`src/rtl/div_unit_pkg.sv`:
```
// rtl/div_unit_pkg.sv - shared types and defaults for the iterative divider
package div_unit_pkg;

  // Datapath width of the MiniMIPS32 word bus; the divider defaults to it.
  localparam int WORD_BUS_W = 32;
  localparam int DIV_WIDTH  = WORD_BUS_W;

  // Divider sequencing states (2-bit encoding).
  typedef enum logic [1:0] {
    DIV_IDLE = 2'b00,
    DIV_CALC = 2'b01,
    DIV_FIX  = 2'b10,
    DIV_DONE = 2'b11
  } div_state_e;

endpackage

```
`src/rtl/div_unit_if.sv`:
```
// rtl/div_unit_if.sv - request/result bundle between pipeline control and divider
interface div_unit_if
  import div_unit_pkg::*;
#(
  parameter int WIDTH = DIV_WIDTH
);

  logic             start;
  logic             signed_div;
  logic [WIDTH-1:0] dividend;
  logic [WIDTH-1:0] divisor;
  logic             cancel;
  logic             busy;
  logic             done;
  logic [WIDTH-1:0] quotient;
  logic [WIDTH-1:0] remainder;
  logic             div_by_zero;

  // Requester side (EXE stage controller).
  modport master (
    output start, signed_div, dividend, divisor, cancel,
    input  busy, done, quotient, remainder, div_by_zero
  );

  // Divider side.
  modport slave (
    input  start, signed_div, dividend, divisor, cancel,
    output busy, done, quotient, remainder, div_by_zero
  );

endinterface

```
`src/rtl/div_unit_abs.sv`:
```
// rtl/div_unit_abs.sv - conditional two's-complement negate
module div_unit_abs #(
  parameter int WIDTH = 32
) (
  input  logic             neg_i,
  input  logic [WIDTH-1:0] val_i,
  output logic [WIDTH-1:0] res_o
);

  // Negating the most negative value yields itself, which is exactly the
  // magnitude the restoring loop expects when read as unsigned.
  assign res_o = neg_i ? (WIDTH'(0) - val_i) : val_i;

endmodule

```
`src/rtl/div_unit.sv`:
```
// rtl/div_unit.sv - radix-2 restoring signed/unsigned divider with start/busy/done
module div_unit
  import div_unit_pkg::*;
#(
  parameter int WIDTH = DIV_WIDTH,
  parameter int CNT_W = $clog2(WIDTH)
) (
  input  logic       cpu_clk_50M,
  input  logic       cpu_rst,
  div_unit_if.slave  bus
);

  div_state_e       state_q;
  logic             signed_q;
  logic             dvd_neg_q;
  logic             dvs_neg_q;
  logic             zero_q;
  logic [WIDTH-1:0] dvd_q;      // dividend magnitude, becomes quotient as bits shift in
  logic [WIDTH-1:0] dvs_q;      // divisor magnitude
  logic [WIDTH-1:0] rem_q;      // partial remainder
  logic [CNT_W-1:0] cnt_q;
  logic             busy_q;
  logic             done_q;
  logic             dbz_q;
  logic [WIDTH-1:0] quot_q;
  logic [WIDTH-1:0] rem_out_q;

  logic             dvd_neg_in;
  logic             dvs_neg_in;
  logic [WIDTH-1:0] dvd_mag;
  logic [WIDTH-1:0] dvs_mag;
  logic [WIDTH:0]   shifted;
  logic [WIDTH:0]   diff;
  logic             qbit;
  logic [WIDTH-1:0] rem_d;
  logic [WIDTH-1:0] dvd_d;
  logic             quot_neg;
  logic             rem_neg;
  logic [WIDTH-1:0] rem_src;
  logic [WIDTH-1:0] quot_fixed;
  logic [WIDTH-1:0] rem_fixed;

  // Operand sign detection only applies in signed mode.
  assign dvd_neg_in = bus.signed_div & bus.dividend[WIDTH-1];
  assign dvs_neg_in = bus.signed_div & bus.divisor[WIDTH-1];

  div_unit_abs #(.WIDTH(WIDTH)) u_dvd_abs (
    .neg_i (dvd_neg_in),
    .val_i (bus.dividend),
    .res_o (dvd_mag)
  );

  div_unit_abs #(.WIDTH(WIDTH)) u_dvs_abs (
    .neg_i (dvs_neg_in),
    .val_i (bus.divisor),
    .res_o (dvs_mag)
  );

  // One restoring step: shift next dividend bit in, trial-subtract, keep or restore.
  always_comb begin
    shifted = {rem_q, dvd_q[WIDTH-1]};
    diff    = shifted - {1'b0, dvs_q};
    qbit    = ~diff[WIDTH];
    rem_d   = qbit ? diff[WIDTH-1:0] : shifted[WIDTH-1:0];
    dvd_d   = {dvd_q[WIDTH-2:0], qbit};
  end

  // Sign fix-up. On divide-by-zero dvd_q still holds the untouched magnitude,
  // so re-applying the dividend sign reproduces the original dividend.
  assign quot_neg = signed_q & (dvd_neg_q ^ dvs_neg_q);
  assign rem_neg  = signed_q & dvd_neg_q;
  assign rem_src  = zero_q ? dvd_q : rem_q;

  div_unit_abs #(.WIDTH(WIDTH)) u_quot_fix (
    .neg_i (quot_neg),
    .val_i (dvd_q),
    .res_o (quot_fixed)
  );

  div_unit_abs #(.WIDTH(WIDTH)) u_rem_fix (
    .neg_i (rem_neg),
    .val_i (rem_src),
    .res_o (rem_fixed)
  );

  // Sequencer: accept, iterate, fix up signs, pulse done; cancel aborts silently.
  always_ff @(posedge cpu_clk_50M) begin
    if (cpu_rst) begin
      state_q   <= DIV_IDLE;
      signed_q  <= 1'b0;
      dvd_neg_q <= 1'b0;
      dvs_neg_q <= 1'b0;
      zero_q    <= 1'b0;
      dvd_q     <= '0;
      dvs_q     <= '0;
      rem_q     <= '0;
      cnt_q     <= '0;
      busy_q    <= 1'b0;
      done_q    <= 1'b0;
      dbz_q     <= 1'b0;
      quot_q    <= '0;
      rem_out_q <= '0;
    end else begin
      case (state_q)
        DIV_IDLE, DIV_DONE: begin
          done_q <= 1'b0;
          if (bus.start && !bus.cancel) begin
            signed_q  <= bus.signed_div;
            dvd_neg_q <= dvd_neg_in;
            dvs_neg_q <= dvs_neg_in;
            zero_q    <= (bus.divisor == '0);
            dvd_q     <= dvd_mag;
            dvs_q     <= dvs_mag;
            rem_q     <= '0;
            cnt_q     <= '0;
            busy_q    <= 1'b1;
            state_q   <= (bus.divisor == '0) ? DIV_FIX : DIV_CALC;
          end else begin
            busy_q  <= 1'b0;
            state_q <= DIV_IDLE;
          end
        end
        DIV_CALC: begin
          if (bus.cancel) begin
            busy_q  <= 1'b0;
            state_q <= DIV_IDLE;
          end else begin
            rem_q <= rem_d;
            dvd_q <= dvd_d;
            cnt_q <= cnt_q + 1'b1;
            if (cnt_q == CNT_W'(WIDTH - 1)) begin
              state_q <= DIV_FIX;
            end
          end
        end
        DIV_FIX: begin
          if (bus.cancel) begin
            busy_q  <= 1'b0;
            state_q <= DIV_IDLE;
          end else begin
            quot_q    <= zero_q ? '1 : quot_fixed;
            rem_out_q <= rem_fixed;
            dbz_q     <= zero_q;
            done_q    <= 1'b1;
            busy_q    <= 1'b0;
            state_q   <= DIV_DONE;
          end
        end
        default: begin
          busy_q  <= 1'b0;
          done_q  <= 1'b0;
          state_q <= DIV_IDLE;
        end
      endcase
    end
  end

  assign bus.busy        = busy_q;
  assign bus.done        = done_q;
  assign bus.quotient    = quot_q;
  assign bus.remainder   = rem_out_q;
  assign bus.div_by_zero = dbz_q;

endmodule

```
`src/flat_wrapper.sv`:
```
// flat-port wrapper written by rule: the top's interface ports become plain ports
module div_unit_flat import div_unit_pkg::*;
#(
  parameter int WIDTH = DIV_WIDTH,
  parameter int CNT_W = $clog2(WIDTH)
)
  (cpu_clk_50M, cpu_rst, bus_start, bus_signed_div, bus_dividend, bus_divisor, bus_cancel, bus_busy, bus_done, bus_quotient, bus_remainder, bus_div_by_zero);
  div_unit_if #(.WIDTH(WIDTH)) bus_i ();
  input  logic cpu_clk_50M;
  input  logic cpu_rst;
  input wire logic [$bits(bus_i.start)-1:0] bus_start;
  input wire logic [$bits(bus_i.signed_div)-1:0] bus_signed_div;
  input wire logic [$bits(bus_i.dividend)-1:0] bus_dividend;
  input wire logic [$bits(bus_i.divisor)-1:0] bus_divisor;
  input wire logic [$bits(bus_i.cancel)-1:0] bus_cancel;
  output wire logic [$bits(bus_i.busy)-1:0] bus_busy;
  output wire logic [$bits(bus_i.done)-1:0] bus_done;
  output wire logic [$bits(bus_i.quotient)-1:0] bus_quotient;
  output wire logic [$bits(bus_i.remainder)-1:0] bus_remainder;
  output wire logic [$bits(bus_i.div_by_zero)-1:0] bus_div_by_zero;
  assign bus_i.start = bus_start;
  assign bus_i.signed_div = bus_signed_div;
  assign bus_i.dividend = bus_dividend;
  assign bus_i.divisor = bus_divisor;
  assign bus_i.cancel = bus_cancel;
  assign bus_busy = bus_i.busy;
  assign bus_done = bus_i.done;
  assign bus_quotient = bus_i.quotient;
  assign bus_remainder = bus_i.remainder;
  assign bus_div_by_zero = bus_i.div_by_zero;
  div_unit #(.WIDTH(WIDTH), .CNT_W(CNT_W)) u_core (.cpu_clk_50M(cpu_clk_50M), .cpu_rst(cpu_rst), .bus(bus_i));
endmodule
```
`config.mk`:
```
export PLATFORM = asap7
export DESIGN_NAME = div_unit_flat
export DESIGN_NICKNAME = d
export VERILOG_FILES = /design/src/rtl/div_unit_pkg.sv /design/src/rtl/div_unit_if.sv /design/src/rtl/div_unit_abs.sv /design/src/rtl/div_unit.sv /design/src/flat_wrapper.sv
export SDC_FILE = /design/constraint.sdc
export NUM_CORES = 1
export LEC_CHECK = 0
export BUFFER_PORTS_ARGS = -buffer_cell BUFx2_ASAP7_75t_R
export CAP_MARGIN = 5
export CELL_PAD_IN_SITES_DETAIL_PLACEMENT = 1
export CELL_PAD_IN_SITES_GLOBAL_PLACEMENT = 1
export CORE_MARGIN = 1.5
export CORE_UTILIZATION = 35
export CORNER = TC
export CTS_BUF_LIST = BUFx8_ASAP7_75t_R
export DETAILED_ROUTE_END_ITERATION = 7
export PLACE_DENSITY = 0.62
export SYNTH_ARGS = -nofsm -noshare
export SYNTH_HDL_FRONTEND = slang
export SYNTH_HIERARCHICAL = 1
export SYNTH_MINIMUM_KEEP_SIZE = 0
export SYNTH_SLANG_ARGS = --single-unit
```
`constraint.sdc`:
```
# times in ps, capacitances in fF
create_clock -name cpu_clk_50M -period 510 [get_ports cpu_clk_50M]
set_clock_uncertainty 15 [all_clocks]
set_input_delay 102 -clock cpu_clk_50M [delete_from_list [all_inputs] [get_ports cpu_clk_50M]]
set_output_delay 102 -clock cpu_clk_50M [all_outputs]
set_load 2 [all_outputs]
```
==> run metrics, run 1 <==
post-cts sizing count 0; highest net fanout along the worst path 17; crit start category flip-flop; Die X approximately 27 um; r2r setup slk 35 ps; hold path depth 1; FILL cells 3375; Detailed Routing Iterations Pass 1 5; PwrDens 5189 mW/mm^2; root buf cell BUFx8; Hold Startpoint u_core/cnt_q[3]$_SDFFE_PP0P_; syn_nets 1666; delay of the slowest critical-path stage 57 ps; fin cells between 1500 and 2000; GRT overflow 0; yosys warns 37; syn avg cell area 0.1264 sq um; Remaining DRCs 0; Final Hold Fails 0; row cnt 88; Die ar. around 730 sq um; sequential area share after synthesis 25.16%; CTS Buf Count 17; core area 569.7 sq um; fraction of layout cells with a size suffix above 1 approximately half; RR Endpoint u_core/rem_q[8]$_SDFFE_PP0P_; Starting Density 35.40%; Worst-Margin Slew 245.1 ps; CTS Buffer Depth 2; antenna-violating nets left 0; first-pass GRT wire length around 8000 um; Worst Path Required 552 ps; Leakage 207.4 nW; Max-slew headroom between 20% and 30%; Final #Nets between 1500 and 2000; Final Setup Violations 0; IO buf count 135; H-tree depth 4; Worst-path clk slew approximately 21 ps; Crit path buffers/inverters 3; cell count after placement 1823; WL/cell 2.849 um; n_diodes 0; Async S/R FF share, synth 0%; Worst path most repeated cell AO21x1; Reg area between 50 and 60 sq um; Multi-input gate area 134.5 sq um; Total GRT Usage 8.601%; CTS tree done; number of vias in the routed layout 14910; RSZ-0062 raised after global routing no; final wirelength 5284 um; routability cong. 0.5835; hold crit path type flip-flop to flip-flop; most common cell after layout, fill and taps aside DFFHQNx1; initial drt markers 419; Most used DFF post-synth DFFHQNx1; Levels on crit path 13; cell family with most CP delay compound AO/OA/AOI/OAI gates; reg2reg start u_core/rem_q[0]$_SDFFE_PP0P_; largest net degree at the start of global routing 96; # hold bufs at CTS 0; Worst R2R Path Depth 13; Synth Register Bits roughly 170; CP max stage cell DFFHQNx1; I/O pin count ~140; DP HPWL 4141 um; post-synth cell types 43; vias per cell 8.035; later-pin clock latency in the skew report 72 ps; Die Ht 27.00 um; CTS sink cnt roughly 170; Arr. time, crit path about 520 ps; Max Slew Vio Count 0; largest vdd supply drop about 1700 uV; WHS Endpoint u_core/cnt_q[3]$_SDFFE_PP0P_; total negative slack 0 ps; post-CTS setup buffers 0; synthesized area slightly above 200 sq um; vias in the first global route 13520; status completed; crit path capture type flip-flop; CP cell instances INVx1, FAx1, INVx1, MAJx2, MAJx2, AO21x1, AO21x1, AO21x1, XNOR2x2, BUFx3, AND2x2, XNOR2x1, AO32x1; Setup Crit Path Kind flip-flop to flip-flop; crit path time final approximately 470 ps; post-synthesis cell count 1596; commonest cells after routing, fill and taps aside 173 x DFFHQNx1, 156 x INVx1, 147 x OA211x2; Max-Cap Viols 0; Max Clk Rate ~2100 MHz; period utilisation layout 93.13%; area grow syn2layout 6.955%
==> registers in the layout, summed over array words and instances (netlist names), 2 cells and up <==
register and flops:
u_core/bus.quotient 32, u_core/rem_q 32, u_core/state_q 2, u_core/dvd_q 32, u_core/bus.remainder 32, u_core/cnt_q 5, u_core/dvs_q 32
==> final cells by class <==
type | instances | share of cell area [%]
sequential | 174 | 23.53
timing repair buffer | 164 | 5.982
clock inverter | 15 | 1.109
multi-input combinational | 1149 | 62.34
clock buffer | 17 | 1.379
tap | 176 | 2.379
inverter | 160 | 3.278
==> cell usage after synthesis, types with 3 or more instances <==
library cell | instances | share of area (%)
BUFx2 | 92 | 3.3
OR3x1 | 70 | 3.0
AND2x4 | 9 | 0.65
AND4x1 | 3 | 0.15
BUFx3 | 10 | 0.43
INVx1 | 157 | 3.4
AO32x1 | 28 | 1.6
AND3x1 | 47 | 2.0
OA211x2 | 147 | 8.5
XNOR2x2 | 74 | 5.9
OR4x1 | 75 | 3.8
AND2x2 | 61 | 2.6
AO221x1 | 39 | 2.8
OR5x1 | 22 | 1.3
OA31x2 | 34 | 3.7
XOR2x1 | 26 | 2.3
BUFx6f | 9 | 0.65
AO21x2 | 5 | 0.25
XOR2x2 | 78 | 6.2
OR4x2 | 5 | 0.29
XNOR2x1 | 21 | 1.8
AO21x1 | 45 | 2.0
DFFHQNx1 | 174 | 25
OR2x2 | 85 | 3.7
MAJx2 | 7 | 0.46
AO22x1 | 13 | 0.85
AO31x2 | 3 | 0.35
OA21x2 | 100 | 5.1
AOI211x1 | 3 | 0.26
AOI21x1 | 7 | 0.40
OAI22x1 | 3 | 0.22
OAI21x1 | 10 | 0.58
NAND2x1 | 105 | 4.6
NOR2x1 | 17 | 0.74
INVx2 | 3 | 0.087
==> routing by layer <==
layer  vias to the layer above  routed length, um  track usage [%]
M1                        5742                  -                -
M2                        8338               2374            21.79
M3                         723               2353            15.55
M4                         102                386            2.375
M5                           0                168            2.383
M6                           0                  0                0
M7                           -                  0                0
==> power by group <==
group / total [mW] / leakage [nW] / switching, mW / internal, mW
sequential: 0.442 / 38.6 / 0.0141 / 0.428
clock: 0.310 / 6.04 / 0.178 / 0.132
combinational: 0.367 / 163 / 0.181 / 0.185
total: 1.12 / 207 / 0.374 / 0.745
==> worst max-delay path by stage <==
stage / end / from / slack, ps
final: u_core/rem_q[8]$_SDFFE_PP0P_ / u_core/rem_q[0]$_SDFFE_PP0P_ / 35
after floorplan: u_core/rem_q[25]$_SDFFE_PP0P_ / u_core/rem_q[0]$_SDFFE_PP0P_ / 56
after CTS: u_core/rem_q[8]$_SDFFE_PP0P_ / u_core/dvs_q[0]$_SDFFE_PP0P_ / 35
after global routing: u_core/rem_q[8]$_SDFFE_PP0P_ / u_core/dvs_q[0]$_SDFFE_PP0P_ / 13
after detailed placement: u_core/rem_q[19]$_SDFFE_PP0P_ / u_core/dvs_q[0]$_SDFFE_PP0P_ / 33
after global placement: u_core/rem_q[19]$_SDFFE_PP0P_ / u_core/dvs_q[0]$_SDFFE_PP0P_ / 32
==> worst register-to-register path: cells and delay by family (launching register included) <==
family | cells | stage delay, ps
AO/OA/AOI/OAI | 4 | 124
adder cells (fa/ha/maj) | 3 | 99
buffers and inverters | 3 | 78
flip-flops | 1 | 57
XOR/XNOR | 2 | 52
AND/OR/NAND/NOR | 1 | 35
==> metrics by stage <==
step | area (sq um) | total power, mW | hold WS, ps | util [%] | setup WS [ps]
after floorplan | 201.7 | 0.7694 | 41.52 | - | 55.85
after global placement | 210.3 | 0.8223 | 44.51 | 36.92 | 31.60
after detailed placement | 210.3 | 0.8241 | 44.10 | 36.92 | 33.01
after CTS | 215.7 | 1.124 | 37.32 | 37.86 | 35.23
after global routing | 215.7 | 1.153 | 38.60 | 37.86 | 12.98
final | 215.7 | 1.119 | 44.38 | 37.86 | 35.06
==> cells by family (layout without fill, tap and decap cells) <==
family | Yosys count | after routing | synth area share, %
AOI/OAI and AO/OA | 442 | 442 | 27.02
DFF | 174 | 174 | 25.16
and+or+nand+nor | 500 | 500 | 22.93
buffers and inverters | 273 | 356 | 8.162
xor gates and xnor gates | 199 | 199 | 16.17
adders and majority gates | 8 | 8 | 0.5567
Note: power is estimated with default switching activity, not from simulation.
==> inputs of run 2 (changes only) <==
--- a/config.mk
+++ b/config.mk
@@ -9,7 +9,7 @@
 export CAP_MARGIN = 5
 export CELL_PAD_IN_SITES_DETAIL_PLACEMENT = 1
 export CELL_PAD_IN_SITES_GLOBAL_PLACEMENT = 1
-export CORE_MARGIN = 1.5
+export CORE_MARGIN = 1
 export CORE_UTILIZATION = 35
 export CORNER = TC
 export CTS_BUF_LIST = BUFx8_ASAP7_75t_R
==> run metrics, run 2 (same netlist as run 1, synthesis figures left out) <==
routability cong. 0.5891 (was 0.5835); Max Clk Rate 2077 MHz (was 2106 MHz); WL M4 353 um (was 386 um); crit path capture type flip-flop (unchanged); vias in the first global route 13580 (was 13520); CP cell instances INVx1, FAx1, INVx1, MAJx2, MAJx2, AO21x1, AO21x1, AO21x1, XNOR2x2, BUFx3, AND2x2, XNOR2x1, AO32x1 (unchanged); GRT overflow 0 (unchanged); Final Hold Fails 0 (unchanged); Setup Crit Path Kind flip-flop to flip-flop (unchanged); most common cell after layout, fill and taps aside DFFHQNx1 (unchanged); highest net fanout along the worst path 14 (was 17); Leakage 205.9 nW (was 207.4 nW); Max-slew headroom 31.14% (was 23.39%); Die X 26.00 um (was 27.00 um); Total GRT Usage 9.214% (was 8.601%); Remaining DRCs 0 (unchanged); delay of the slowest critical-path stage 64 ps (was 57 ps); root buf cell BUFx8 (unchanged); commonest cells after routing, fill and taps aside 173 x DFFHQNx1, 159 x INVx1, 147 x OA211x2 (was 173 x DFFHQNx1, 156 x INVx1, 147 x OA211x2); core area 569.7 sq um (unchanged); antenna-violating nets left 0 (unchanged); Crit path buffers/inverters 3 (unchanged); # hold bufs at CTS 0 (unchanged); period utilisation layout 94.40% (was 93.13%); FILL cells 3330 (was 3375); crit start category flip-flop (unchanged); largest vdd supply drop 1703 uV (was 1687 uV); number of vias in the routed layout 14880 (was 14910); Worst-path clk slew 18 ps (was 21 ps); status completed (unchanged); n_diodes 0 (unchanged); Worst Path Required 550 ps (was 552 ps); RSZ-0062 raised after global routing no (unchanged); vias per cell 8.033 (was 8.035); H-tree depth 4 (unchanged); PwrDens 5146 mW/mm^2 (was 5189 mW/mm^2); DP HPWL 4050 um (was 4141 um); cell family with most CP delay compound AO/OA/AOI/OAI gates (unchanged); Detailed Routing Iterations Pass 1 4 (was 5); final wirelength 5193 um (was 5284 um); row cnt 88 (unchanged); largest net degree at the start of global routing 75 (was 96); area grow syn2layout 6.210% (was 6.955%); Max Slew Vio Count 0 (unchanged); I/O pin count 136 (unchanged); hold crit path type flip-flop to flip-flop (unchanged); Routed M3 length 2425 um (was 2353 um); post-cts sizing count 0 (unchanged); later-pin clock latency in the skew report 69 ps (was 72 ps); CTS sink cnt 174 (unchanged); Die Ht 26.00 um (was 27.00 um); wl on M2 2288 um (was 2374 um); Final Setup Violations 0 (unchanged); initial drt markers 397 (was 419); Worst path most repeated cell AO21x1 (unchanged); Starting Density 35.40% (unchanged); Worst-Margin Slew 220.3 ps (was 245.1 ps); CTS Buf Count 17 (unchanged); Final #Nets 1733 (was 1736); first-pass GRT wire length 7809 um (was 7944 um); post-CTS setup buffers 0 (unchanged); Arr. time, crit path 521 ps (was 517 ps); Die ar. 676.2 sq um (was 729.2 sq um); Final Util 37.60% (was 37.86%); CTS tree done (unchanged); total negative slack 0 ps (unchanged); CTS Buffer Depth 2 (unchanged); Max-Cap Viols 0 (unchanged); r2r setup slk 29 ps (was 35 ps); WL/cell 2.804 um (was 2.849 um); Fin Hold WS 44.72 ps (was 44.38 ps); fraction of layout cells with a size suffix above 1 48.15% (was 48.42%); CP max stage cell DFFHQNx1 (unchanged); IO buf count 135 (unchanged); crit path time final 481.4 ps (was 474.9 ps)
run 2: per-layer routing:
| layer | global-route usage (%) | vias up | share of wire (%) |
|---|---|---|---|
| M5 | 2.417 | 0 | 2.4 |
| M1 | - | 5736 | - |
| M2 | 23.02 | 8342 | 44 |
| M3 | 17.60 | 700 | 47 |
| M4 | 1.870 | 99 | 6.8 |
| M6 | 0 | 0 | 0 |
| M7 | 0 | - | 0 |
run 2: worst reg2reg max path: cells and delay by family, from the launching register on:
family                   cells  stage delay, ps
AO/OA/AOI/OAI                4             125
adder cells (fa/ha/maj)      3             102
buffers and inverters        3              77
flip-flops                   1              64
XOR/XNOR                     2              52
AND/OR/NAND/NOR              1              34
run 2: final cells by class:
type                       count  area [sq um]  area share [%]
sequential                   174         50.75           23.69
clock inverter                12        0.8602          0.4016
inverter                     160         7.071           3.301
tap                          176         5.132           2.396
multi-input combinational   1149         134.5           62.78
timing repair buffer         161         12.41           5.793
clock buffer                  20         3.499           1.634
run 2: stage by stage:
step	instance area [sq um]	worst slack, ps	cells	power, mW
after floorplan	201.7	55.85	1596	0.7694
after global placement	209.8	28.39	1820	0.8205
after detailed placement	209.8	24.47	1820	0.8219
after CTS	214.2	28.11	1852	1.107
after global routing	214.2	10.39	1852	1.138
final	214.2	28.56	1852	1.102
run 2: worst paths after layout:
path | startpoint | end | depth (start not counted)
hold / removal | u_core/cnt_q[3]$_SDFFE_PP0P_ | u_core/cnt_q[3]$_SDFFE_PP0P_ | 1
setup reg to reg | u_core/rem_q[0]$_SDFFE_PP0P_ | u_core/rem_q[8]$_SDFFE_PP0P_ | 13
setup / recovery | u_core/rem_q[0]$_SDFFE_PP0P_ | u_core/rem_q[8]$_SDFFE_PP0P_ | 13
hold reg to reg | u_core/cnt_q[3]$_SDFFE_PP0P_ | u_core/cnt_q[3]$_SDFFE_PP0P_ | 1
run 2: report_power, final:
group	internal, mW	switching, mW	leakage (nW)
clock network	0.141	0.155	5.67
logic	0.184	0.179	162
registers	0.429	0.0138	38.6
==> inputs of run 3 (changes only) <==
--- a/config.mk
+++ b/config.mk
@@ -14,7 +14,7 @@
 export CORNER = TC
 export CTS_BUF_LIST = BUFx8_ASAP7_75t_R
 export DETAILED_ROUTE_END_ITERATION = 7
-export PLACE_DENSITY = 0.62
+export PLACE_DENSITY_LB_ADDON = 0.1
 export SYNTH_ARGS = -nofsm -noshare
 export SYNTH_HDL_FRONTEND = slang
 export SYNTH_HIERARCHICAL = 1
==> run metrics, run 3 (same netlist as run 1, synthesis figures left out) <==
final wirelength 5437 um (was 5193 um); row cnt 88 (unchanged); Total GRT Usage 9.576% (was 9.214%); later-pin clock latency in the skew report 72 ps (was 69 ps); RSZ-0062 raised after global routing no (unchanged); hold crit path type flip-flop to flip-flop (unchanged); # hold bufs at CTS 0 (unchanged); Max-Cap Viols 0 (unchanged); r2r setup slk 23 ps (was 29 ps); CTS Buffer Depth 2 (unchanged); Leakage 207.2 nW (was 205.9 nW); Final Setup Violations 0 (unchanged); Max-slew headroom 29.88% (was 31.14%); post-CTS setup buffers 0 (unchanged); Arr. time, crit path 529 ps (was 521 ps); hold path depth 1 (unchanged); Worst Path Required 552 ps (was 550 ps); delay of the slowest critical-path stage 50 ps (was 64 ps); root buf cell BUFx8 (unchanged); CTS Buf Count 17 (unchanged); Detailed Routing Iterations Pass 1 6 (was 4); n_diodes 0 (unchanged); core area 569.7 sq um (unchanged); CP cell instances INVx1, NAND2x1, FAx1, INVx1, MAJx2, MAJx2, AO21x1, AO21x1, AO21x1, XNOR2x2, BUFx6f, AND2x2, XNOR2x1, AO32x1 (was INVx1, FAx1, INVx1, MAJx2, MAJx2, AO21x1, AO21x1, AO21x1, XNOR2x2, BUFx3, AND2x2, XNOR2x1, AO32x1); crit path time final 487.3 ps (was 481.4 ps); initial drt markers 416 (was 397); CTS tree done (unchanged); largest net degree at the start of global routing 75 (unchanged); first-pass GRT wire length 8027 um (was 7809 um); crit path capture type flip-flop (unchanged); GRT overflow 0 (unchanged); CTS sink cnt 174 (unchanged); Fin Hold WS 44.42 ps (was 44.72 ps); Final #Nets 1738 (was 1733); crit start category flip-flop (unchanged); wl on M2 2565 um (was 2288 um); commonest cells after routing, fill and taps aside 173 x DFFHQNx1, 157 x INVx1, 147 x OA211x2 (was 173 x DFFHQNx1, 159 x INVx1, 147 x OA211x2); WL M4 298 um (was 353 um); FILL cells 3407 (was 3330); Setup Crit Path Kind flip-flop to flip-flop (unchanged); period utilisation layout 95.55% (was 94.40%); Die Ht 26.00 um (unchanged); routability cong. 0.5784 (was 0.5891); largest vdd supply drop 1665 uV (was 1703 uV); number of vias in the routed layout 15090 (was 14880); PwrDens 5187 mW/mm^2 (was 5146 mW/mm^2); I/O pin count 136 (unchanged); Max Clk Rate 2052 MHz (was 2077 MHz); Die X 26.00 um (unchanged); antenna-violating nets left 0 (unchanged); Worst R2R Path Depth 14 (was 13); Starting Density 35.40% (unchanged); Remaining DRCs 0 (unchanged); CP max stage cell DFFHQNx1 (unchanged); vias in the first global route 13690 (was 13580); Die ar. 676.2 sq um (unchanged); Power Total 1.117 mW (was 1.102 mW); most common cell after layout, fill and taps aside DFFHQNx1 (unchanged); total negative slack 0 ps (unchanged); area grow syn2layout 6.752% (was 6.210%); Worst path most repeated cell AO21x1 (unchanged); DP HPWL 4193 um (was 4050 um); Worst-path clk slew 23 ps (was 18 ps); Final Hold Fails 0 (unchanged); highest net fanout along the worst path 32 (was 14); H-tree depth 4 (unchanged); vias per cell 8.124 (was 8.033); WL/cell 2.928 um (was 2.804 um); fraction of layout cells with a size suffix above 1 48.42% (was 48.15%); IO buf count 135 (unchanged); Worst-Margin Slew 224.4 ps (was 220.3 ps); Max Slew Vio Count 0 (unchanged); Routed M3 length 2477 um (was 2425 um); post-cts sizing count 0 (unchanged); status completed (unchanged)
[run 3: through the flow]
stage               worst slack [ps]  utilization (%)  std cells  cell area (sq um)
finish                         22.68            37.79       1857              215.3
global route                   2.166            37.79       1857              215.3
CTS                            28.11            37.79       1857              215.3
detailed placement             26.58            36.93       1825              210.4
global placement               28.47            36.93       1825              210.4
floorplan                      55.85                -       1596              201.7
[run 3: worst max-delay path, delay by kind of cell (launching register included)]
kind                       cells  cell delay [ps]
DFF                            1               50
buffers and inverters          3               72
xor gates and xnor gates       2               52
AOI/OAI and AO/OA              4              126
adders and majority gates      3               94
and+or+nand+nor                2               48
[run 3: final timing paths]
check                                                   from                            to
worst max-delay path            u_core/dvs_q[0]$_SDFFE_PP0P_  u_core/rem_q[6]$_SDFFE_PP0P_
worst min-delay path            u_core/cnt_q[3]$_SDFFE_PP0P_  u_core/cnt_q[3]$_SDFFE_PP0P_
worst max register to register  u_core/dvs_q[0]$_SDFFE_PP0P_  u_core/rem_q[6]$_SDFFE_PP0P_
worst min register to register  u_core/cnt_q[3]$_SDFFE_PP0P_  u_core/cnt_q[3]$_SDFFE_PP0P_
[run 3: layer usage]
metal | track usage [%] | share of wire (%)
M7 | 0 | 0
M6 | 0 | 0
M5 | 1.714 | 1.7
M4 | 2.510 | 5.5
M3 | 17.90 | 46
M2 | 24.58 | 47
[run 3: layout make-up]
cell class | count | area (sq um) | share of cell area (%)
clock buffer | 18 | 3.149 | 1.463
clock inverter | 14 | 1.750 | 0.8127
multi-input combinational | 1149 | 134.5 | 62.46
inverter | 160 | 7.071 | 3.285
tap | 176 | 5.132 | 2.384
timing repair buffer | 166 | 12.96 | 6.021
sequential | 174 | 50.75 | 23.57
[run 3: where the power goes]
group / total [mW] / switching, mW / internal (mW)
logic: 0.369 / 0.184 / 0.186
registers: 0.442 / 0.0137 / 0.428
clock network: 0.305 / 0.171 / 0.134
